$ cat src/rtl/usb_data_tx.sv
// USB low/full-speed DATA-packet serializer: SYNC, DATA0/DATA1 PID, payload, complemented CRC16,
// with zero-bit stuffing after six consecutive ones and per-endpoint data toggles.
module usb_data_tx #(
    parameter int MAX_PKT  = 8,
    parameter int LEN_W    = 4,
    parameter int NUM_EP   = 4,
    parameter int EP_W     = 2,
    parameter int EOP_BITS = 3
) (
    input  logic             useClk,
    input  logic             rst,
    input  logic             checkData,
    input  logic             start,
    input  logic [EP_W-1:0]  startEp,
    input  logic [LEN_W-1:0] byteCount,
    input  logic [7:0]       dataIn,
    output logic             dataReq,
    input  logic             ack,
    input  logic [EP_W-1:0]  ackEp,
    input  logic             toggleClear,
    input  logic [EP_W-1:0]  toggleClearEp,
    output logic             txBit,
    output logic             txOE,
    output logic             eopReq,
    output logic             busy
);

    typedef enum logic [2:0] {
        S_IDLE,
        S_SYNC,
        S_PID,
        S_DATA,
        S_CRC,
        S_EOP
    } state_t;

    localparam logic [7:0]       SYNC_PAT  = 8'h80;
    localparam logic [7:0]       PID_DATA0 = 8'hC3;
    localparam logic [7:0]       PID_DATA1 = 8'h4B;
    localparam logic [LEN_W-1:0] MAX_LEN   = LEN_W'(MAX_PKT);
    localparam logic [3:0]       EOP_LAST  = 4'(EOP_BITS - 1);

    state_t           state_q;
    logic [15:0]      shift_q;
    logic [3:0]       bits_left_q;
    logic [LEN_W-1:0] bytes_left_q;
    logic [7:0]       first_byte_q;
    logic             pid_q;
    logic [15:0]      crc_q;
    logic [15:0]      crc_d;
    logic [2:0]       ones_q;
    logic             eop_done_q;
    logic [3:0]       eop_cnt_q;
    logic [NUM_EP-1:0] toggle_q;
    logic [NUM_EP-1:0] toggle_d;
    logic [LEN_W-1:0] len_clamped;
    logic             tx_bit_q, tx_oe_q, data_req_q, eop_req_q, busy_q;

    assign txBit   = tx_bit_q;
    assign txOE    = tx_oe_q;
    assign dataReq = data_req_q;
    assign eopReq  = eop_req_q;
    assign busy    = busy_q;

    // NOTE: every signal assigned in always_comb gets a default first, so no path can infer a latch.
    always_comb begin
        len_clamped = (byteCount > MAX_LEN) ? MAX_LEN : byteCount;
        crc_d       = crc_q >> 1;
        if (shift_q[0] ^ crc_q[0]) begin
            crc_d = crc_d ^ 16'hA001;
        end
    end

    // Clear is applied after the flip so it wins when both hit the same endpoint.
    always_comb begin
        toggle_d = toggle_q;
        if (ack && (int'(ackEp) < NUM_EP)) begin
            toggle_d[ackEp] = ~toggle_q[ackEp];
        end
        if (toggleClear && (int'(toggleClearEp) < NUM_EP)) begin
            toggle_d[toggleClearEp] = 1'b0;
        end
    end

    always_ff @(posedge useClk) begin
        if (rst) begin
            toggle_q <= '0;
        end else begin
            toggle_q <= toggle_d;
        end
    end

    // NOTE: sequential state uses non-blocking assignments so every register samples pre-edge values.
    always_ff @(posedge useClk) begin
        if (rst) begin
            state_q      <= S_IDLE;
            shift_q      <= '0;
            bits_left_q  <= '0;
            bytes_left_q <= '0;
            first_byte_q <= '0;
            pid_q        <= 1'b0;
            crc_q        <= 16'hFFFF;
            ones_q       <= '0;
            eop_done_q   <= 1'b0;
            eop_cnt_q    <= '0;
            tx_bit_q     <= 1'b0;
            tx_oe_q      <= 1'b0;
            data_req_q   <= 1'b0;
            eop_req_q    <= 1'b0;
            busy_q       <= 1'b0;
        end else begin
            data_req_q <= 1'b0;
            eop_req_q  <= 1'b0;
            if (state_q == S_IDLE) begin
                if (start) begin
                    state_q      <= S_SYNC;
                    shift_q      <= {8'h00, SYNC_PAT};
                    bits_left_q  <= 4'd7;
                    bytes_left_q <= len_clamped;
                    pid_q        <= toggle_q[startEp];
                    crc_q        <= 16'hFFFF;
                    ones_q       <= '0;
                    eop_done_q   <= 1'b0;
                    eop_cnt_q    <= '0;
                    tx_oe_q      <= 1'b1;
                    busy_q       <= 1'b1;
                    if (len_clamped != '0) begin
                        first_byte_q <= dataIn;
                        data_req_q   <= 1'b1;
                    end
                end
            end else if (checkData) begin
                if ((ones_q == 3'd6) && !eop_done_q) begin
                    // Stuff slot: everything except the line holds for one bit time.
                    tx_bit_q <= 1'b0;
                    ones_q   <= '0;
                end else if (state_q == S_EOP) begin
                    if (!eop_done_q) begin
                        eop_req_q  <= 1'b1;
                        tx_bit_q   <= 1'b0;
                        eop_done_q <= 1'b1;
                    end else if (eop_cnt_q == EOP_LAST) begin
                        tx_oe_q <= 1'b0;
                        busy_q  <= 1'b0;
                        state_q <= S_IDLE;
                    end else begin
                        eop_cnt_q <= eop_cnt_q + 4'd1;
                    end
                end else begin
                    tx_bit_q    <= shift_q[0];
                    ones_q      <= shift_q[0] ? ones_q + 3'd1 : 3'd0;
                    shift_q     <= shift_q >> 1;
                    bits_left_q <= bits_left_q - 4'd1;
                    if (state_q == S_DATA) begin
                        crc_q <= crc_d;
                    end
                    if (bits_left_q == 4'd0) begin
                        case (state_q)
                            S_SYNC: begin
                                state_q     <= S_PID;
                                shift_q     <= {8'h00, (pid_q ? PID_DATA1 : PID_DATA0)};
                                bits_left_q <= 4'd7;
                            end
                            S_PID: begin
                                if (bytes_left_q == '0) begin
                                    state_q     <= S_CRC;
                                    shift_q     <= ~crc_q;
                                    bits_left_q <= 4'd15;
                                end else begin
                                    state_q      <= S_DATA;
                                    shift_q      <= {8'h00, first_byte_q};
                                    bits_left_q  <= 4'd7;
                                    bytes_left_q <= bytes_left_q - LEN_W'(1);
                                end
                            end
                            S_DATA: begin
                                if (bytes_left_q == '0) begin
                                    state_q     <= S_CRC;
                                    shift_q     <= ~crc_d;
                                    bits_left_q <= 4'd15;
                                end else begin
                                    shift_q      <= {8'h00, dataIn};
                                    data_req_q   <= 1'b1;
                                    bits_left_q  <= 4'd7;
                                    bytes_left_q <= bytes_left_q - LEN_W'(1);
                                end
                            end
                            S_CRC: begin
                                state_q <= S_EOP;
                            end
                            default: begin
                                state_q <= S_IDLE;
                            end
                        endcase
                    end
                end
            end
        end
    end

endmodule

$ cat config.mk
export PLATFORM = asap7
export DESIGN_NAME = usb_data_tx
export DESIGN_NICKNAME = d
export VERILOG_FILES = /design/src/rtl/usb_data_tx.sv
export SDC_FILE = /design/constraint.sdc
export NUM_CORES = 1
export LEC_CHECK = 0
export BUFFER_PORTS_ARGS = -buffer_cell BUFx2_ASAP7_75t_R
export CORE_ASPECT_RATIO = 1.2
export CORE_UTILIZATION = 57
export CORNER = BC
export CTS_CLUSTER_DIAMETER = 20
export CTS_CLUSTER_SIZE = 14
export DETAILED_ROUTE_END_ITERATION = 10
export GPL_ROUTABILITY_DRIVEN = 0
export PLACE_DENSITY = 0.77
export REMOVE_ABC_BUFFERS = 1
export SYNTH_ARGS = -nofsm -noshare
export SYNTH_HDL_FRONTEND = slang
export SYNTH_SLANG_ARGS = --single-unit
$ cat constraint.sdc
# times in ps, capacitances in fF
create_clock -name useClk -period 250 [get_ports useClk]
set_input_delay 50 -clock useClk [delete_from_list [all_inputs] [get_ports useClk]]
set_output_delay 50 -clock useClk [all_outputs]
set_load 1 [all_outputs]
$ cat asap7_excerpts/config.mk
# From asap7/config.mk (excerpt)
# The design's config.mk overrides what is set with ?=.
export DONT_USE_CELLS          = *x1p*_ASAP7* *xp*_ASAP7*
export DONT_USE_CELLS          += SDF* ICG*
export IO_PLACER_H             ?= M4
export IO_PLACER_V             ?= M5
export PLACE_DENSITY ?= 0.60
export MIN_ROUTING_LAYER       ?= M2
export MIN_CLK_ROUTING_LAYER   ?= M4
export MAX_ROUTING_LAYER       ?= M7
$ cat asap7_excerpts/tech.lef
# From asap7/lef/asap7_tech_1x_201209.lef (excerpt)
LAYER M2
  TYPE ROUTING ;
  DIRECTION HORIZONTAL ;
  WIDTH 0.018 ;
  PITCH 0.045 0.036 ;
END M2
LAYER M3
  TYPE ROUTING ;
  DIRECTION VERTICAL ;
  PITCH 0.036 ;
  WIDTH 0.018 ;
END M3
LAYER M4
  TYPE ROUTING ;
  DIRECTION HORIZONTAL ;
  PITCH 0.048 ;
  WIDTH 0.024 ;
END M4
LAYER M5
  TYPE ROUTING ;
  DIRECTION VERTICAL ;
  PITCH 0.048 ;
  WIDTH 0.024 ;
END M5
LAYER M6
  TYPE ROUTING ;
  DIRECTION HORIZONTAL ;
  PITCH 0.064 ;
  WIDTH 0.032 ;
END M6
LAYER M7
  TYPE ROUTING ;
  DIRECTION VERTICAL ;
  PITCH 0.064 ;
  WIDTH 0.032 ;
  TYPE ROUTING ;
  DIRECTION VERTICAL ;
END M7
# From asap7/lef/asap7sc7p5t_28_R_1x_220121a.lef (excerpt)
SITE asap7sc7p5t
  CLASS CORE ;
  SIZE 0.054 BY 0.270 ;
END asap7sc7p5t
$ cat asap7_excerpts/setRC.tcl
# From asap7/setRC.tcl (excerpt)
# Resistance in kohm and capacitance in fF, per um of wire. Final timing uses extracted values instead.
set_layer_rc -layer M2 -resistance 4.62311E-02 -capacitance 1.84542E-01
set_layer_rc -layer M3 -resistance 3.63251E-02 -capacitance 1.53955E-01
set_layer_rc -layer M4 -resistance 2.03083E-02 -capacitance 1.89434E-01
set_layer_rc -layer M5 -resistance 1.93005E-02 -capacitance 1.71593E-01
set_layer_rc -layer M6 -resistance 1.18619E-02 -capacitance 1.76146E-01
set_layer_rc -layer M7 -resistance 1.25311E-02 -capacitance 1.47030E-01
set_wire_rc -signal -resistance 3.23151E-02 -capacitance 1.73323E-01
set_wire_rc -clock -resistance 5.13971E-02 -capacitance 1.44549E-01
$ cat asap7_excerpts/cells.lib
/* Excerpt of the cell library that the flow read, with its values unchanged. It holds, for a
   selection of cell families, the type with the most total area after synthesis of the first run.
   Some cells of the worst setup path after synthesis of the first run are included. Delay tables
   are given for some arcs of that path, cut to the rows and columns near its slews and loads. Of an
   arc's conditions, only those that set its delay on the path are kept. Further tables are
   examples, with their first few index points only. Units and nominal conditions, the same in each
   file, are given once. Other cells, attributes and tables are omitted. */
/* asap7/lib/NLDM/asap7sc7p5t_AO_RVT_FF_nldm_211120.lib.gz */
library (asap7sc7p5t_AO_RVT_FF_nldm_211120) {
  delay_model : table_lookup;
  capacitive_load_unit (1,ff);
  leakage_power_unit : "1pW";
  time_unit : "1ps";
  voltage_unit : "1V";
  nom_temperature : 0;
  nom_voltage : 0.77;
  operating_conditions (PVT_0P77V_0C) {
    process : 1;
    temperature : 0;
    voltage : 0.77;
  }
  lu_table_template (delay_template_7x7_x1) {
    variable_1 : input_net_transition;
    variable_2 : total_output_net_capacitance;
  }
  cell (AO21x1_ASAP7_75t_R) {
    area : 0.08748;
    leakage_power () {
      value : 82.0151;
    }
    pin (Y) {
      direction : output;
      function : "(A1 * A2) + (B)";
    }
    pin (A1) {
      direction : input;
      capacitance : 0.620008;
    }
    pin (A2) {
      direction : input;
      capacitance : 0.634173;
    }
    pin (B) {
      direction : input;
      capacitance : 0.634463;
    }
  }
  cell (AO21x2_ASAP7_75t_R) {
    area : 0.10206;
    pin (Y) {
      direction : output;
      function : "(A1 * A2) + (B)";
      timing () {
        related_pin : "A1";
        timing_sense : positive_unate;
        timing_type : combinational;
        cell_fall (delay_template_7x7_x1) {
          index_1 ("20, 40");
          index_2 ("1.44, 2.88, 5.76");
          values ( \
            "22.0523, 24.496, 28.6071", \
            "27.2385, 29.7824, 33.9619" \
          );
        }
      }
    }
    pin (A1) {
      direction : input;
      capacitance : 0.619635;
    }
    pin (A2) {
      direction : input;
      capacitance : 0.635558;
    }
    pin (B) {
      direction : input;
      capacitance : 0.635811;
    }
  }
}
/* asap7/lib/NLDM/asap7sc7p5t_INVBUF_RVT_FF_nldm_220122.lib.gz */
library (asap7sc7p5t_INVBUF_RVT_FF_nldm_211120) {
  cell (INVx1_ASAP7_75t_R) {
    area : 0.04374;
    leakage_power () {
      value : 32.6162;
    }
    pin (Y) {
      direction : output;
      function : "!A";
    }
    pin (A) {
      direction : input;
      capacitance : 0.683716;
    }
  }
}
/* asap7/lib/NLDM/asap7sc7p5t_OA_RVT_FF_nldm_211120.lib.gz */
library (asap7sc7p5t_OA_RVT_FF_nldm_211120) {
  lu_table_template (delay_template_7x7_x1) {
    variable_1 : input_net_transition;
    variable_2 : total_output_net_capacitance;
  }
  cell (OA211x2_ASAP7_75t_R) {
    area : 0.11664;
    leakage_power () {
      value : 109.87;
    }
    pin (Y) {
      direction : output;
      function : "(A1 * B * C) + (A2 * B * C)";
      timing () {
        related_pin : "C";
        timing_sense : positive_unate;
        timing_type : combinational;
        when : "(A1 * A2 * B)";
        cell_fall (delay_template_7x7_x1) {
          index_1 ("10, 20");
          index_2 ("1.44, 2.88, 5.76");
          values ( \
            "28.6706, 31.5883, 36.2155", \
            "31.9513, 34.8739, 39.486" \
          );
        }
      }
    }
    pin (A1) {
      direction : input;
      capacitance : 0.541166;
    }
    pin (A2) {
      direction : input;
      capacitance : 0.570419;
    }
    pin (B) {
      direction : input;
      capacitance : 0.437017;
    }
    pin (C) {
      direction : input;
      capacitance : 0.447261;
    }
  }
}
/* asap7/lib/NLDM/asap7sc7p5t_SIMPLE_RVT_FF_nldm_211120.lib.gz */
library (asap7sc7p5t_SIMPLE_RVT_FF_nldm_250407) {
  lu_table_template (delay_template_7x7) {
    variable_1 : input_net_transition;
    variable_2 : total_output_net_capacitance;
  }
  cell (AND3x1_ASAP7_75t_R) {
    area : 0.08748;
    cell_leakage_power : 64.4823;
    leakage_power () {
      value : 64.4823;
    }
    pin (Y) {
      direction : output;
      function : "(A * B * C)";
    }
    pin (A) {
      direction : input;
      capacitance : 0.653322;
    }
    pin (B) {
      direction : input;
      capacitance : 0.612447;
    }
    pin (C) {
      direction : input;
      capacitance : 0.645417;
    }
  }
  cell (OR4x1_ASAP7_75t_R) {
    area : 0.10206;
    pin (Y) {
      direction : output;
      function : "(A) + (B) + (C) + (D)";
      timing () {
        related_pin : "A";
        timing_sense : positive_unate;
        timing_type : combinational;
        cell_fall (delay_template_7x7) {
          index_1 ("10, 20, 40, 80");
          index_2 ("2.88, 5.76, 11.52");
          values ( \
            "30.3266, 38.2458, 52.3677", \
            "33.0125, 40.9382, 55.0602", \
            "38.0753, 46.0905, 60.2347", \
            "45.3613, 53.4889, 67.9403" \
          );
        }
      }
    }
    pin (A) {
      direction : input;
      capacitance : 0.65693;
    }
    pin (B) {
      direction : input;
      capacitance : 0.613645;
    }
    pin (C) {
      direction : input;
      capacitance : 0.612334;
    }
    pin (D) {
      direction : input;
      capacitance : 0.630443;
    }
  }
}
/* asap7/lib/NLDM/asap7sc7p5t_SEQ_RVT_FF_nldm_220123.lib */
library (asap7sc7p5t_SEQ_RVT_FF_nldm_220123) {
  lu_table_template (delay_template_7x7) {
    variable_1 : input_net_transition;
    variable_2 : total_output_net_capacitance;
  }
  power_lut_template (passive_power_template_7x1) {
    variable_1 : input_transition_time;
  }
  cell (DFFHQNx1_ASAP7_75t_R) {
    area : 0.2916;
    leakage_power () {
      value : 150.698;
    }
    pin (QN) {
      direction : output;
      function : "IQN";
      timing () {
        related_pin : "CLK";
        timing_sense : non_unate;
        timing_type : rising_edge;
        cell_rise (delay_template_7x7) {
          index_1 ("5, 10, 20");
          index_2 ("2.88, 5.76");
          values ( \
            "42.5329, 51.6495", \
            "44.0722, 53.2093", \
            "46.6707, 55.7888" \
          );
        }
      }
    }
    pin (CLK) {
      direction : input;
      capacitance : 0.52201;
      internal_power () {
        when : "(!D * !QN)";
        fall_power (passive_power_template_7x1) {
          index_1 ("5, 10");
          values ( \
            "0.729938, 0.724046" \
          );
        }
      }
    }
    pin (D) {
      direction : input;
      capacitance : 0.62135;
    }
    ff (IQN,IQNN) {
      clocked_on : "CLK";
      next_state : "!D";
    }
  }
}
Word level (Yosys, flattened, before mapping)
Cells that the tools add are included.
{"block": "totals", "ff_bits": 68}
{"block": "classes", "addsub": 4, "magnitude_cmp": 6, "eq_ne": 17, "mux": 94, "n_bitwise": 10, "reduce_logical": 29}
{"op": "16-bit two-way mux", "n": 15}
{"op": "4-bit two-way mux", "n": 25}
{"op": "3-bit two-way mux", "n": 16}
{"op": "16-bit case mux with 3 select lines", "n": 1}
{"op": "16-bit NOT", "n": 2}
{"op": "1-bit two-way mux", "n": 29}
{"op": "7-bit AND reduction", "n": 2}
{"op": "2-bit nonzero test", "n": 7}
{"op": "3-bit case mux with 4 select lines", "n": 1}
{"op": "6-bit AND reduction", "n": 2}
{"op": "2-bit inequality test, second input constant", "n": 5}
{"op": "3-bit == test, second input constant", "n": 3}
{"op": "2-bit by 3-bit < comparator with 1-bit output, second input constant", "n": 3}
{"op": "3-bit inequality test, second input constant", "n": 3}
{"op": "3-bit AND reduction", "n": 3}
{"op": "4-bit zero test", "n": 2}
{"op": "8-bit two-way mux", "n": 1}
{"op": "4-bit case mux with 2 select lines", "n": 1}
{"op": "4-bit AND reduction", "n": 2}
{"op": "4-bit by 1-bit subtractor with 4-bit output, second input constant", "n": 2}
{"op": "3-bit by 2-bit == test with 1-bit output, second input constant", "n": 2}
{"op": "5-bit AND reduction", "n": 1}
{"op": "5-bit OR reduction", "n": 1}
{"op": "4-bit by 1-bit adder with 4-bit output, second input constant", "n": 1}
{"op": "22 further kinds", "n": 30}

Logic depth before layout (Yosys ltp)
Gate-level depths: netlist of the first run.
{"block": "logic_depth", "ltp_word": 10, "mapped_depth": 9, "mapped_depth_nobuf": 5}

Worst setup path before layout of the first run
No wires, ideal clock.
{"block": "synth_timing", "path_type": "register -> register", "from": "register eop_done_q", "to": "register bytes_left_q[3]", "arrival_ps": 185.2, "setup_slack_ps": 50.5, "stages_incl_launch_ff": 7, "path_buffers": 1, "period_less_slack_ps": 199.5, "cell_sequence": "DFFHQNx1 > INVx1 > OR4x1 > AO21x2 > BUFx6f > OA211x2 > OAI22x1"}
{"block": "synth_between", "elab_chain_len": 4}
{"item": "start, declared", "line_no": "52", "rtl": "logic eop_done_q;"}
{"item": "start signal, assigned", "line_no": "104", "rtl": "eop_done_q <= 1'b0;"}
{"item": "start signal, assigned", "line_no": "123", "rtl": "eop_done_q <= 1'b0;"}
{"item": "start signal, assigned", "line_no": "141", "rtl": "eop_done_q <= 1'b1;"}
{"item": "1-bit zero test"}
{"item": "1-bit logical AND", "line_no": "133", "rtl": "if ((ones_q == 3'd6) && !eop_done_q) begin"}
{"item": "2-bit inequality test (no line)"}
{"item": "7-bit AND reduction (no line)"}
{"item": "end signal, assigned", "line_no": "119", "rtl": "bytes_left_q <= len_clamped;"}
{"item": "end signal, assigned", "line_no": "173", "rtl": "bytes_left_q <= bytes_left_q - LEN_W'(1);"}
{"item": "end signal, assigned", "line_no": "185", "rtl": "bytes_left_q <= bytes_left_q - LEN_W'(1);"}
{"item": "end, declared", "line_no": "46", "rtl": "logic [LEN_W-1:0] bytes_left_q;"}
No other way between the ends.
A chain may end at the register's enable or synchronous reset.

Worst setup path in the final report of the first run
{"block": "layout_timing", "from": "register state_q[1]", "to": "register bytes_left_q[3]"}
{"block": "layout_between", "elab_chain_len": 4, "word_cells_on_any_way": 14, "classes_between": "eq/ne (7); mux (1); reduce/logical (6)"}
{"item": "start, declared", "line_no": "43", "rtl": "state_t state_q;"}
{"item": "start signal, assigned", "line_no": "96", "rtl": "state_q <= S_IDLE;"}
{"item": "start signal, assigned", "line_no": "116", "rtl": "state_q <= S_SYNC;"}
{"item": "start signal, assigned", "line_no": "145", "rtl": "state_q <= S_IDLE;"}
{"item": "3-bit by 2-bit == test with 1-bit output", "line_no": "158", "rtl": "case (state_q)"}
{"item": "2-bit OR reduction (no line)"}
{"item": "2-bit nonzero test (no line)"}
{"item": "7-bit AND reduction (no line)"}
Several ways; a longest one is shown, not always the timed one.

Use of the excerpt's cells after synthesis of the first run
{"cell_type": "DFFHQNx1", "n": 68, "area_um2": 19.829}
{"cell_type": "AO21x1", "n": 44, "area_um2": 3.849}
{"cell_type": "OA211x2", "n": 30, "area_um2": 3.499}
{"cell_type": "INVx1", "n": 70, "area_um2": 3.062}
{"cell_type": "AND3x1", "n": 32, "area_um2": 2.799}
{"cell_type": "OR4x1", "n": 18, "area_um2": 1.837}
{"cell_type": "AO21x2", "n": 9, "area_um2": 0.919}
{"cell_type": "types not in the excerpt (31)", "n": 210, "area_um2": 24.611}
{"cell_type": "total", "n": 481, "area_um2": 60.405}

Slew, load and delay along the worst setup path after synthesis of the first run
No wires, ideal clock.
{"block": "synth_launch", "path_type": "register -> register", "launch_clk_at_ps": 0.0}
{"cell_type": "DFFHQNx1", "pins": "CLK->QN", "edges": "rise->rise", "input_transition_ps": 0.0, "output_load_fF": 3.61, "arc_delay_ps": 43.3, "t_out_ps": 43.3}
{"cell_type": "INVx1", "pins": "A->Y", "edges": "rise->fall", "input_transition_ps": 30.0, "output_load_fF": 3.74, "arc_delay_ps": 18.8, "t_out_ps": 62.1}
{"cell_type": "OR4x1", "pins": "A->Y", "edges": "fall->fall", "input_transition_ps": 24.4, "output_load_fF": 4.34, "arc_delay_ps": 38.1, "t_out_ps": 100.3}
{"cell_type": "AO21x2", "pins": "A1->Y", "edges": "fall->fall", "input_transition_ps": 27.7, "output_load_fF": 4.20, "arc_delay_ps": 28.4, "t_out_ps": 128.7}
{"cell_type": "BUFx6f", "pins": "A->Y", "edges": "fall->fall", "input_transition_ps": 15.1, "output_load_fF": 8.01, "arc_delay_ps": 17.6, "t_out_ps": 146.3}
{"cell_type": "OA211x2", "pins": "C->Y", "edges": "fall->fall", "input_transition_ps": 10.4, "output_load_fF": 1.23, "arc_delay_ps": 28.4, "t_out_ps": 174.7}
{"cell_type": "OAI22x1", "pins": "B2->Y", "edges": "fall->rise", "input_transition_ps": 10.7, "output_load_fF": 0.62, "arc_delay_ps": 10.5, "t_out_ps": 185.2}
{"block": "synth_path_end", "arrival_ps": 185.2, "t_required_ps": 235.8, "setup_slack_ps": 50.5}

==> results of run 1 <==
[placed cells by master, fill, tap and decap left out, types with 10 or more instances in the layout]
cell type	instances
OR4x1_ASAP7_75t_R	18
OR3x1_ASAP7_75t_R	10
AND4x1_ASAP7_75t_R	12
OA211x2_ASAP7_75t_R	30
AO221x1_ASAP7_75t_R	20
INVx1_ASAP7_75t_R	70
BUFx3_ASAP7_75t_R	11
BUFx2_ASAP7_75t_R	29
DFFHQNx1_ASAP7_75t_R	68
OA21x2_ASAP7_75t_R	26
NAND2x1_ASAP7_75t_R	24
AOI21x1_ASAP7_75t_R	11
AND3x1_ASAP7_75t_R	32
AO21x1_ASAP7_75t_R	44
[per-layer routing]
layer	share of wire	vias to the layer above
M5	0.028	0
M1	-	1771
M2	0.37	2392
M7	0	-
M3	0.53	234
M4	0.077	37
M6	0	0
[metrics by stage]
stage               TNS, ps  std cells  worst slack, ps  hold WS [ps]  power, W
CTS                       0        584             21.8          23.2   0.00190
global placement          0        569             21.1          36.7   0.00161
global route              0        584             5.05          21.6   0.00196
floorplan             -1783        446            -58.7          35.7   0.00144
detailed placement        0        569             18.3          37.2   0.00162
finish                    0        584             15.9          22.9   0.00191
[cells by family after synthesis]
kind of cell,Yosys count,synth area share
simple gates,127,0.204
flops,68,0.328
buf+inv,105,0.105
xor+xnor,10,0.0266
compound gates,171,0.336
[state kept, by name (all words and copies together) (netlist names), 3 cells and up]
| signal | flops |
|---|---|
| state_q | 3 |
| eop_cnt_q | 4 |
| ones_q | 3 |
| crc_q | 16 |
| bytes_left_q | 4 |
| bits_left_q | 4 |
| first_byte_q | 8 |
| shift_q | 16 |
| toggle_q | 4 |
[report_power, final]
part	switching (W)	internal (W)
logic	0.000587	0.000430
registers	0.0000572	0.000537
clock network	0.000143	0.000156
total	0.000787	0.00112
[path summary, 6_finish.rpt]
path | startpoint | slack (ps) | endpoint | cells after the start
max | state_q[1] | 16 | bytes_left_q[3] | 6
min | dataIn[1] | 23 | first_byte_q[1] | 2
max reg2reg | state_q[1] | 16 | bytes_left_q[3] | 6
min reg2reg | shift_q[4] | 37 | shift_q[4] | 1
[area by class of cell]
type,instances,area (µm²)
clock buffers,15,1.69
well taps,82,2.39
repair buffers,41,3.30
multi-input cells,308,34.2
fillers,560,38.9
inverters,70,3.06
flip-flops and latches,68,19.8
==> metrics.log, run 1 <==
[metrics] run status: completed
[metrics] endpoint class of the critical path: register
[metrics] Min Clock Period, post-route: 234 ps
[metrics] Critical Path Source Type: register
[metrics] vertical die dimension: 13.3 µm
[metrics] die boundary width: roughly 11 µm
[metrics] buffer cell driving the clock tree root: BUFx4_ASAP7_75t_R
[metrics] power density over cell area: approximately 30000 mW/mm²
[metrics] final-report setup violation count: 0
[metrics] largest fanout of any net on the critical path: 25
[metrics] M3 Track Usage GR: 0.205
[metrics] instance area at placement: about 63 µm²
[metrics] setup repair after global routing missed its margin: false
[metrics] CTS clock-pin slew for the worst setup and hold paths: 17 ps
[metrics] number of warnings reported in the yosys synthesis log: 1
[metrics] pin count of the biggest net entering global routing: 33
[metrics] M4 Usage GRT: 0.0251
[metrics] pins over their slew limit: 0
[metrics] initial standard-cell utilization of the core: 0.584
[metrics] worst skew pair latency: 47 ps
[metrics] count of input and output buffers: 28
[metrics] Final Routed Wirelength: 1180 µm
[metrics] finished layout cell area: 64.5 µm²
[metrics] relative slew slack: 0.745
[metrics] number of buffers created by CTS: 9
[metrics] most repeated cell in the gate-level netlist after synthesis: INVx1_ASAP7_75t_R
[metrics] number of synthesized register bits: around 70
[metrics] min-delay worst type: primary input to register
[metrics] number of gates resized after CTS: 0
[metrics] Max Root-Sink Buffers: 2
[metrics] setup repair bufs after CTS: 0
[metrics] clk sinks: ~70
[metrics] cell leakage power: around 39 nW
[metrics] largest delay contributor family on the critical path: compound AO/OA/AOI/OAI gates
[metrics] crit path max-delay cell type: DFFHQNx1_ASAP7_75t_R
[metrics] via density per instance: 7.59
[metrics] netlist area before placement: around 60 µm²
[metrics] Synth cell types: 38
[metrics] detailed-routing wirelength on M2: about 430 µm
[metrics] M3 wirelength from detailed routing: between 600 and 700 µm
[metrics] n_diodes: 0
[metrics] path type of the worst setup path: register to register
[metrics] period utilization: 0.936
[metrics] fraction of synthesized cell area taken by the top area cell type: 0.328
[metrics] post-synthesis cell count: between 400 and 500
[metrics] fmax: between 4 and 5 GHz
[metrics] count of antenna-violating nets left after detailed routing: 0
[metrics] number of hold-slack violations in the final timing report: 0
[metrics] leading area contributor after synthesis: DFFHQNx1_ASAP7_75t_R
[metrics] post-detailed-placement half-perimeter wirelength: between 800 and 900 µm
[metrics] GRT overflow: 0
[metrics] cell types with the highest counts after synthesis: INVx1_ASAP7_75t_R (70), DFFHQNx1_ASAP7_75t_R (68), AO21x1_ASAP7_75t_R (44), AND3x1_ASAP7_75t_R (32), OA211x2_ASAP7_75t_R (30)
[metrics] worst IR drop on VDD: roughly 7.2 mV
[metrics] full die area: around 150 µm²
[metrics] total track usage: 0.0975
[metrics] transition time of the tightest slew-check pin: between 80 and 90 ps
[metrics] Routed wire per std cell: 2.03 µm
[metrics] hold bufs inserted after CTS: 0
[metrics] residual DRC count: 0
[metrics] Boundary Pins: 29
[metrics] Synth Area per Inst: between 0.1 and 0.15 µm²
[metrics] sequential area share after synthesis: 0.328
[metrics] list of cells traversed by the critical path: AND3x1, AND2x2, AO21x2, BUFx6f, OA211x2, OAI22x1
[metrics] layer carrying the most global-route usage: M2
[metrics] Iteration-0 DRC Markers: about 160
[metrics] cell types with the largest area share after synthesis: DFFHQNx1_ASAP7_75t_R (33%), AO21x1_ASAP7_75t_R (6.4%), OA211x2_ASAP7_75t_R (5.8%), INVx1_ASAP7_75t_R (5.1%), AO221x1_ASAP7_75t_R (4.8%)
[metrics] number of H-tree levels: 3
[metrics] data required time at the worst endpoint: 286 ps
[metrics] slowest cell delay on critical path: approximately 53 ps
[metrics] most common flop cell mapped by yosys: DFFHQNx1_ASAP7_75t_R
[metrics] via count of the first global-routing pass: slightly above 4000
[metrics] worst setup skew after layout: roughly 3.2 ps
[metrics] M2 Use GR: 0.213
[metrics] number of detailed-route iterations in the first pass: 4
[metrics] area of the core region: ~100 µm²
[metrics] Net count, final: 522
[metrics] total vias in the final route: about 4400
[metrics] relative area change from synthesis to final layout: 6.73%
[metrics] routed wl M4: 91 µm
[metrics] max-cap violation count: 0
[metrics] global-route wire length before repair: 1900 µm
[metrics] post-synthesis async set-or-reset flop share: 0
[metrics] share of layout cells above drive strength 1: 0.311
[metrics] Arr. time, crit path: about 270 ps
[metrics] fin util: 0.623
[metrics] clock tree from TritonCTS: done
[metrics] Worst Path Buf+Inv: 1
[metrics] row cnt: slightly above 40
Note: power is estimated with default switching activity, not from simulation.
==> run 2: changes to the inputs <==
--- a/config.mk
+++ b/config.mk
@@ -5,6 +5,7 @@
 export SDC_FILE = /design/constraint.sdc
 export NUM_CORES = 1
 export LEC_CHECK = 0
+export ABC_AREA = 1
 export BUFFER_PORTS_ARGS = -buffer_cell BUFx2_ASAP7_75t_R
 export CORE_ASPECT_RATIO = 1.2
 export CORE_UTILIZATION = 57
@@ -14,7 +15,6 @@
 export DETAILED_ROUTE_END_ITERATION = 10
 export GPL_ROUTABILITY_DRIVEN = 0
 export PLACE_DENSITY = 0.77
-export REMOVE_ABC_BUFFERS = 1
 export SYNTH_ARGS = -nofsm -noshare
 export SYNTH_HDL_FRONTEND = slang
 export SYNTH_SLANG_ARGS = --single-unit
==> metrics.log, run 2 <==
[metrics] cell types with the largest area share after synthesis: DFFHQNx1_ASAP7_75t_R (30%), AOI21x1_ASAP7_75t_R (14%), NAND2x1_ASAP7_75t_R (9.8%), OAI21x1_ASAP7_75t_R (8.9%), AO21x1_ASAP7_75t_R (6.9%)
[metrics] buffer cell driving the clock tree root: BUFx4_ASAP7_75t_R
[metrics] worst IR drop on VDD: 9.76 mV (+35%)
[metrics] n_diodes: 0 (unchanged)
[metrics] worst setup skew after layout: 3.30 ps (+0.0955 ps)
[metrics] M3 Track Usage GR: 0.188 (-0.0165)
[metrics] via density per instance: 6.84 (-9.9%)
[metrics] number of detailed-route iterations in the first pass: 3 (-1)
[metrics] cell types with the highest counts after synthesis: AOI21x1_ASAP7_75t_R (80), NAND2x1_ASAP7_75t_R (75), DFFHQNx1_ASAP7_75t_R (68), INVx1_ASAP7_75t_R (60), AO21x1_ASAP7_75t_R (53)
[metrics] Synth Area per Inst: 0.121 µm² (-3.5%)
[metrics] number of warnings reported in the yosys synthesis log: 1 (unchanged)
[metrics] residual DRC count: 0 (unchanged)
[metrics] die boundary width: 11.9 µm (+4.3%)
[metrics] pre-CTS setup slack: 16.3 ps (-2.04 ps)
[metrics] leading cell type in the layout, fill and taps excluded: AOI21x1_ASAP7_75t_R
[metrics] total track usage: 0.0899 (-0.00759)
[metrics] Max Root-Sink Buffers: 2 (unchanged)
[metrics] Arr. time, crit path: 267 ps (-4 ps)
[metrics] pins over their slew limit: 0 (unchanged)
[metrics] vertical die dimension: 13.9 µm (+4.4%)
[metrics] share of layout cells above drive strength 1: 0.193 (-0.117)
[metrics] row cnt: 43 (+4.9%)
[metrics] Critical Path Source Type: register
[metrics] period utilization: 0.931 (-0.00546)
[metrics] hold bufs inserted after CTS: 0 (unchanged)
[metrics] cell leakage power: 41.8 nW (+7.2%)
[metrics] data required time at the worst endpoint: 284 ps (-2 ps)
[metrics] Routed wire per std cell: 1.72 µm (-15%)
[metrics] Min Clock Period, post-route: 233 ps (-1.37 ps)
[metrics] dpl cells: 654 (+15%)
[metrics] path type of the worst setup path: register to register
[metrics] number of gates resized after CTS: 0 (unchanged)
[metrics] M4 Usage GRT: 0.0230 (-0.00209)
[metrics] Boundary Pins: 29 (unchanged)
[metrics] count of input and output buffers: 28 (unchanged)
[metrics] initial standard-cell utilization of the core: 0.586 (+0.00190)
[metrics] M2 Use GR: 0.203 (-0.00971)
[metrics] relative area change from synthesis to final layout: 7.76%
[metrics] pin count of the biggest net entering global routing: 30 (-9.1%)
[metrics] sequential area share after synthesis: 0.297 (-0.0317)
[metrics] min-delay worst type: primary input to register
[metrics] Final Routed Wirelength: 1150 µm (-2.5%)
[metrics] Synth cell types: 31 (-18%)
[metrics] post-synthesis async set-or-reset flop share: 0 (unchanged)
[metrics] leading area contributor after synthesis: DFFHQNx1_ASAP7_75t_R
[metrics] Final TNS setup: 0 ps (unchanged)
[metrics] transition time of the tightest slew-check pin: 74.9 ps (-6.81 ps)
[metrics] setup repair bufs after CTS: 0 (unchanged)
[metrics] setup repair after global routing missed its margin: false
[metrics] most common flop cell mapped by yosys: DFFHQNx1_ASAP7_75t_R
[metrics] GRT overflow: 0 (unchanged)
[metrics] post-detailed-placement half-perimeter wirelength: 912 µm (+7.1%)
[metrics] count of antenna-violating nets left after detailed routing: 0 (unchanged)
[metrics] net count after synthesis: roughly 580
[metrics] global-route wire length before repair: 1940 µm (+2.5%)
[metrics] via count of the first global-routing pass: 4404 (+7.5%)
[metrics] Final Non-Filler Cells: 670 (+15%)
[metrics] max-cap violation count: 0 (unchanged)
[metrics] clk sinks: 68 (unchanged)
[metrics] biggest registers after layout: crc_q: 16 flops, shift_q: 16 flops, first_byte_q: 8 flops
[metrics] Iteration-0 DRC Markers: 124 (-22%)
[metrics] number of hold-slack violations in the final timing report: 0 (unchanged)
[metrics] largest fanout of any net on the critical path: 6 (-76%)
[metrics] area of the core region: 114 µm² (+10%)
[metrics] highest-count cells in the layout ignoring fill and taps: AOI21x1_ASAP7_75t_R (80), NAND2x1_ASAP7_75t_R (75), DFFHQNx1_ASAP7_75t_R (68)
[metrics] final-report setup violation count: 0 (unchanged)
[metrics] fraction of synthesized cell area taken by the top area cell type: 0.297 (-0.0317)
[metrics] fill cell total of the finished layout: 594 (+6.1%)
[metrics] worst skew pair latency: 47 ps (about the same)
[metrics] clock tree from TritonCTS: done
[metrics] Net count, final: 603 (+16%)
[metrics] smallest setup slack after layout: 17.3 ps (+1.37 ps)
[metrics] netlist area before placement: 66.9 µm² (+11%)
[metrics] CTS clock-pin slew for the worst setup and hold paths: 17 ps (about the same)
[metrics] relative slew slack: 0.766 (+0.0213)
[metrics] Worst Reg2Reg Path Length in Cells: 9 (+3)
[metrics] full die area: 165 µm² (+8.9%)
[metrics] endpoint class of the critical path: register
[metrics] number of buffers created by CTS: 9 (unchanged)
[metrics] number of H-tree levels: 3 (unchanged)
[metrics] number of synthesized register bits: 68 (unchanged)
[metrics] post-synthesis cell count: 552 (+15%)
[metrics] power density over cell area: 31100 mW/mm² (+4.9%)
[metrics] Hold Crit Depth: 3 (+1)
[metrics] total vias in the final route: 4583 (+3.4%)
[metrics] run status: completed
[metrics] fmax: 4.30 GHz (+0.59%)
[metrics] most repeated cell in the gate-level netlist after synthesis: AOI21x1_ASAP7_75t_R
[metrics] layer carrying the most global-route usage: M2
run 2: changes by cell type after synthesis, sizes merged, moves of 23 or more:
cell,before,now
AND3,32,6
AOI21,11,80
NAND2,27,83
NOR2,8,53
OA211,30,7
OAI21,5,51
run 2: logic make-up after synthesis:
kind of cell,count (synthesis),share of synthesized area
AND/OR/NAND/NOR,178,0.267
AO/OA/AOI/OAI,206,0.336
flip-flops,68,0.297
XOR/XNOR,10,0.0240
buffers and inverters,90,0.0763
run 2: routing by layer:
layer	share of wire	wire length, µm	up-vias
M1	-	-	1874
M2	0.39	446	2501
M3	0.53	606	186
M4	0.067	77	22
M5	0.019	22	0
M6	0	0	0
M7	0	0	-
run 2: worst max-delay path: stages (launching register included):
cell,delay (ps)
DFFHQNx1_ASAP7_75t_R,45
BUFx3_ASAP7_75t_R,22
INVx2_ASAP7_75t_R,14
NOR2x1_ASAP7_75t_R,23
NAND2x1_ASAP7_75t_R,24
INVx1_ASAP7_75t_R,20
NOR3x1_ASAP7_75t_R,13
NOR2x1_ASAP7_75t_R,24
AO21x1_ASAP7_75t_R,24
AOI21x1_ASAP7_75t_R,9
run 2: per-stage QoR:
step | instance area, µm² | total power, W | hold WS (ps) | util
floorplan | 66.9 | 0.00187 | 42.4 | -
global placement | 70.5 | 0.00197 | 43.9 | 0.618
detailed placement | 70.5 | 0.00198 | 44.2 | 0.618
CTS | 72.1 | 0.00224 | 16.2 | 0.631
global route | 72.1 | 0.00232 | 15.9 | 0.631
finish | 72.1 | 0.00224 | 17.4 | 0.631
run 2: path summary, 6_finish.rpt:
check,from,to,slack [ps]
worst max-delay path,state_q[1],state_q[2],17
worst min-delay path,dataIn[5],first_byte_q[5],17
worst max register to register,state_q[1],state_q[2],17
worst min register to register,bits_left_q[1],bits_left_q[1],45
run 2: power by group:
part | internal (W) | switching [W]
clock network | 0.000127 | 0.000144
logic | 0.000431 | 0.000871
registers | 0.000578 | 0.0000886
run 2: layout make-up:
cell class | instances | area (µm²) | area share
Clock buffer | 15 | 1.44 | 0.0200
Clock inverter | 1 | 0.0729 | 0.00101
Multi-Input combinational cell | 394 | 41.9 | 0.582
Inverter | 62 | 2.77 | 0.0384
Timing Repair Buffer | 44 | 3.50 | 0.0486
Sequential cell | 68 | 19.8 | 0.275
Tap cell | 86 | 2.51 | 0.0348
==> run 3: changes to the inputs <==
--- a/config.mk
+++ b/config.mk
@@ -8,6 +8,7 @@
 export ABC_AREA = 1
 export BUFFER_PORTS_ARGS = -buffer_cell BUFx2_ASAP7_75t_R
 export CORE_ASPECT_RATIO = 1.2
+export CORE_MARGIN = 3
 export CORE_UTILIZATION = 57
 export CORNER = BC
 export CTS_CLUSTER_DIAMETER = 20
@@ -15,6 +16,7 @@
 export DETAILED_ROUTE_END_ITERATION = 10
 export GPL_ROUTABILITY_DRIVEN = 0
 export PLACE_DENSITY = 0.77
+export SKIP_CTS_REPAIR_TIMING = 1
 export SYNTH_ARGS = -nofsm -noshare
 export SYNTH_HDL_FRONTEND = slang
 export SYNTH_SLANG_ARGS = --single-unit
==> metrics.log, run 3 (synthesized netlist as in run 2, its figures left out) <==
[metrics] via count of the first global-routing pass: 4293 (-2.5%)
[metrics] number of hold-slack violations in the final timing report: 0 (unchanged)
[metrics] Final Non-Filler Cells: 671 (+0.15%)
[metrics] final-report setup violation count: 0 (unchanged)
[metrics] CTS clock-pin slew for the worst setup and hold paths: 16 ps (about the same)
[metrics] vertical die dimension: 17.9 µm (+29%)
[metrics] via density per instance: 6.79 (-0.78%)
[metrics] beginning of the worst register-to-register path: state_q[1]
[metrics] min-delay worst type: primary input to register
[metrics] clk sinks: 68 (unchanged)
[metrics] relative area change from synthesis to final layout: 8.07%
[metrics] initial standard-cell utilization of the core: 0.586 (unchanged)
[metrics] Routed wire per std cell: 1.84 µm (+7.1%)
[metrics] Hold Crit Depth: 3 (unchanged)
[metrics] Critical Path Source Type: register
[metrics] worst IR drop on VDD: 9.12 mV (-6.6%)
[metrics] Arr. time, crit path: 269 ps (+3 ps)
[metrics] fin util: 0.633 (+0.00179)
[metrics] count of input and output buffers: 28 (unchanged)
[metrics] finished layout cell area: 72.3 µm² (+0.28%)
[metrics] path type of the worst setup path: register to register
[metrics] highest-count cells in the layout ignoring fill and taps: AOI21x1_ASAP7_75t_R (80), NAND2x1_ASAP7_75t_R (75), DFFHQNx1_ASAP7_75t_R (68)
[metrics] Min Clock Period, post-route: 233 ps (-0.145 ps)
[metrics] instance area at placement: 70.8 µm² (+0.33%)
[metrics] relative slew slack: 0.766 (about the same)
[metrics] data required time at the worst endpoint: 287 ps (+3 ps)
[metrics] largest fanout of any net on the critical path: 6 (unchanged)
[metrics] number of detailed-route iterations in the first pass: 4 (+1)
[metrics] Boundary Pins: 29 (unchanged)
[metrics] period utilization: 0.930 (about the same)
[metrics] dpl cells: 656 (+0.31%)
[metrics] critical path's most frequent cell: NOR2x1_ASAP7_75t_R
[metrics] worst setup skew after layout: 2.90 ps (-0.399 ps)
[metrics] leading cell type in the layout, fill and taps excluded: AOI21x1_ASAP7_75t_R
[metrics] number of H-tree levels: 3 (unchanged)
[metrics] slowest cell delay on critical path: 57 ps (+11 ps)
[metrics] Iteration-0 DRC Markers: 99 (-20%)
[metrics] share of layout cells above drive strength 1: 0.195 (+0.00138)
[metrics] row cnt: 43 (unchanged)
[metrics] area of the core region: 114 µm² (unchanged)
[metrics] Final Routed Wirelength: 1240 µm (+7.3%)
[metrics] global-route wire length before repair: 2040 µm (+5.0%)
[metrics] fill cell total of the finished layout: 620 (+4.4%)
[metrics] post-detailed-placement half-perimeter wirelength: 987 µm (+8.2%)
[metrics] n_diodes: 0 (unchanged)
[metrics] endpoint class of the critical path: register
[metrics] setup repair after global routing missed its margin: false
[metrics] residual DRC count: 0 (unchanged)
[metrics] launching instance or port of the critical path: state_q[1]
[metrics] largest delay contributor family on the critical path: simple AND/OR/NAND/NOR gates
[metrics] pins over their slew limit: 0 (unchanged)
[metrics] endpoint of the lowest-slack register-to-register path: state_q[0]
[metrics] Net count, final: 605 (+0.33%)
[metrics] biggest registers after layout: crc_q: 16 flops, shift_q: 16 flops, first_byte_q: 8 flops
[metrics] Worst Reg2Reg Path Length in Cells: 8 (-1)
[metrics] transition time of the tightest slew-check pin: 75.0 ps (+0.101 ps)
[metrics] list of cells traversed by the critical path: INVx2, NOR2x1, NAND2x1, INVx1, NOR3x1, NOR2x1, AO21x1, AOI21x1
[metrics] pin count of the biggest net entering global routing: 21 (-30%)
[metrics] clock tree from TritonCTS: done
[metrics] cell leakage power: 42.0 nW (+0.33%)
[metrics] fmax: 4.30 GHz (about the same)
[metrics] power density over cell area: 31200 mW/mm² (+0.30%)
[metrics] die boundary width: 15.9 µm (+34%)
[metrics] endpoint of the worst hold path: first_byte_q[2]
[metrics] worst skew pair latency: 47 ps (about the same)
[metrics] hold slack: 17.2 ps (-0.279 ps)
[metrics] total track usage: 0.0541 (-0.0358)
[metrics] total vias in the final route: 4554 (-0.63%)
[metrics] crit path max-delay cell type: DFFHQNx1_ASAP7_75t_R
[metrics] number of buffers created by CTS: 9 (unchanged)
[metrics] count of antenna-violating nets left after detailed routing: 0 (unchanged)
[metrics] Max Root-Sink Buffers: 2 (unchanged)
[metrics] flop-to-flop setup slack: 17 ps (about the same)
[metrics] worst min-delay path startpoint: dataIn[2]
[metrics] buffer cell driving the clock tree root: BUFx4_ASAP7_75t_R
[metrics] max-cap violation count: 0 (unchanged)
[metrics] run status: completed
[metrics] Final TNS setup: 0 ps (unchanged)
[metrics] full die area: 284 µm² (+72%)
[metrics] Worst Path Buf+Inv: 2 (-1)
[metrics] number of cells on the critical path: 8 (-1)
[metrics] GRT overflow: 0 (unchanged)
==> run 3: changes by cell type in the layout (fill, tap and decap cells not counted), sizes merged <==
cell,change
BUF,+1
==> run 3: worst max-delay path by stage <==
stage,endpoint,slack [ps]
final,state_q[0],17
after global routing,bits_left_q[2],7
after CTS,state_q[2],19
after detailed placement,bytes_left_q[3],17
after global placement,bytes_left_q[2],22
after floorplan,crc_q[13],16
==> run 3: area by class of cell <==
| type | instances | area, µm² | area share |
|---|---|---|---|
| flip-flops and latches | 68 | 19.8 | 0.274 |
| well taps | 86 | 2.51 | 0.0347 |
| clock buffers | 14 | 1.41 | 0.0196 |
| inverters | 62 | 2.77 | 0.0383 |
| repair buffers | 46 | 3.73 | 0.0517 |
| clock inverters | 1 | 0.0729 | 0.00101 |
| multi-input cells | 394 | 41.9 | 0.580 |
==> run 3: routing by layer <==
| layer | global-route usage | wire, µm |
|---|---|---|
| M5 | 0.0162 | 36 |
| M2 | 0.117 | 465 |
| M4 | 0.0232 | 114 |
| M6 | 0 | 0 |
| M3 | 0.107 | 621 |
| M7 | 0 | 0 |
==> run 3: metrics by stage <==
| stage | total power [W] | worst slack, ps |
|---|---|---|
| after floorplan | 0.00187 | 15.8 |
| after global placement | 0.00198 | 21.6 |
| after detailed placement | 0.00200 | 17.4 |
| after CTS | 0.00226 | 18.9 |
| after global routing | 0.00233 | 7.39 |
| final | 0.00225 | 17.4 |
==> run 3: power breakdown <==
group | leakage [nW] | internal (W) | switching (W)
clock network | 1.08 | 0.000127 | 0.000144
registers | 10.6 | 0.000578 | 0.0000924
logic | 30.3 | 0.000442 | 0.000870
total | 42.0 | 0.00115 | 0.00111
==> run 3: worst register-to-register path: cells and delay by family, from the launching register on <==
kind / cells / stage delay [ps]
compound gates: 2 / 34
flops: 1 / 57
simple gates: 4 / 89
buf+inv: 2 / 45
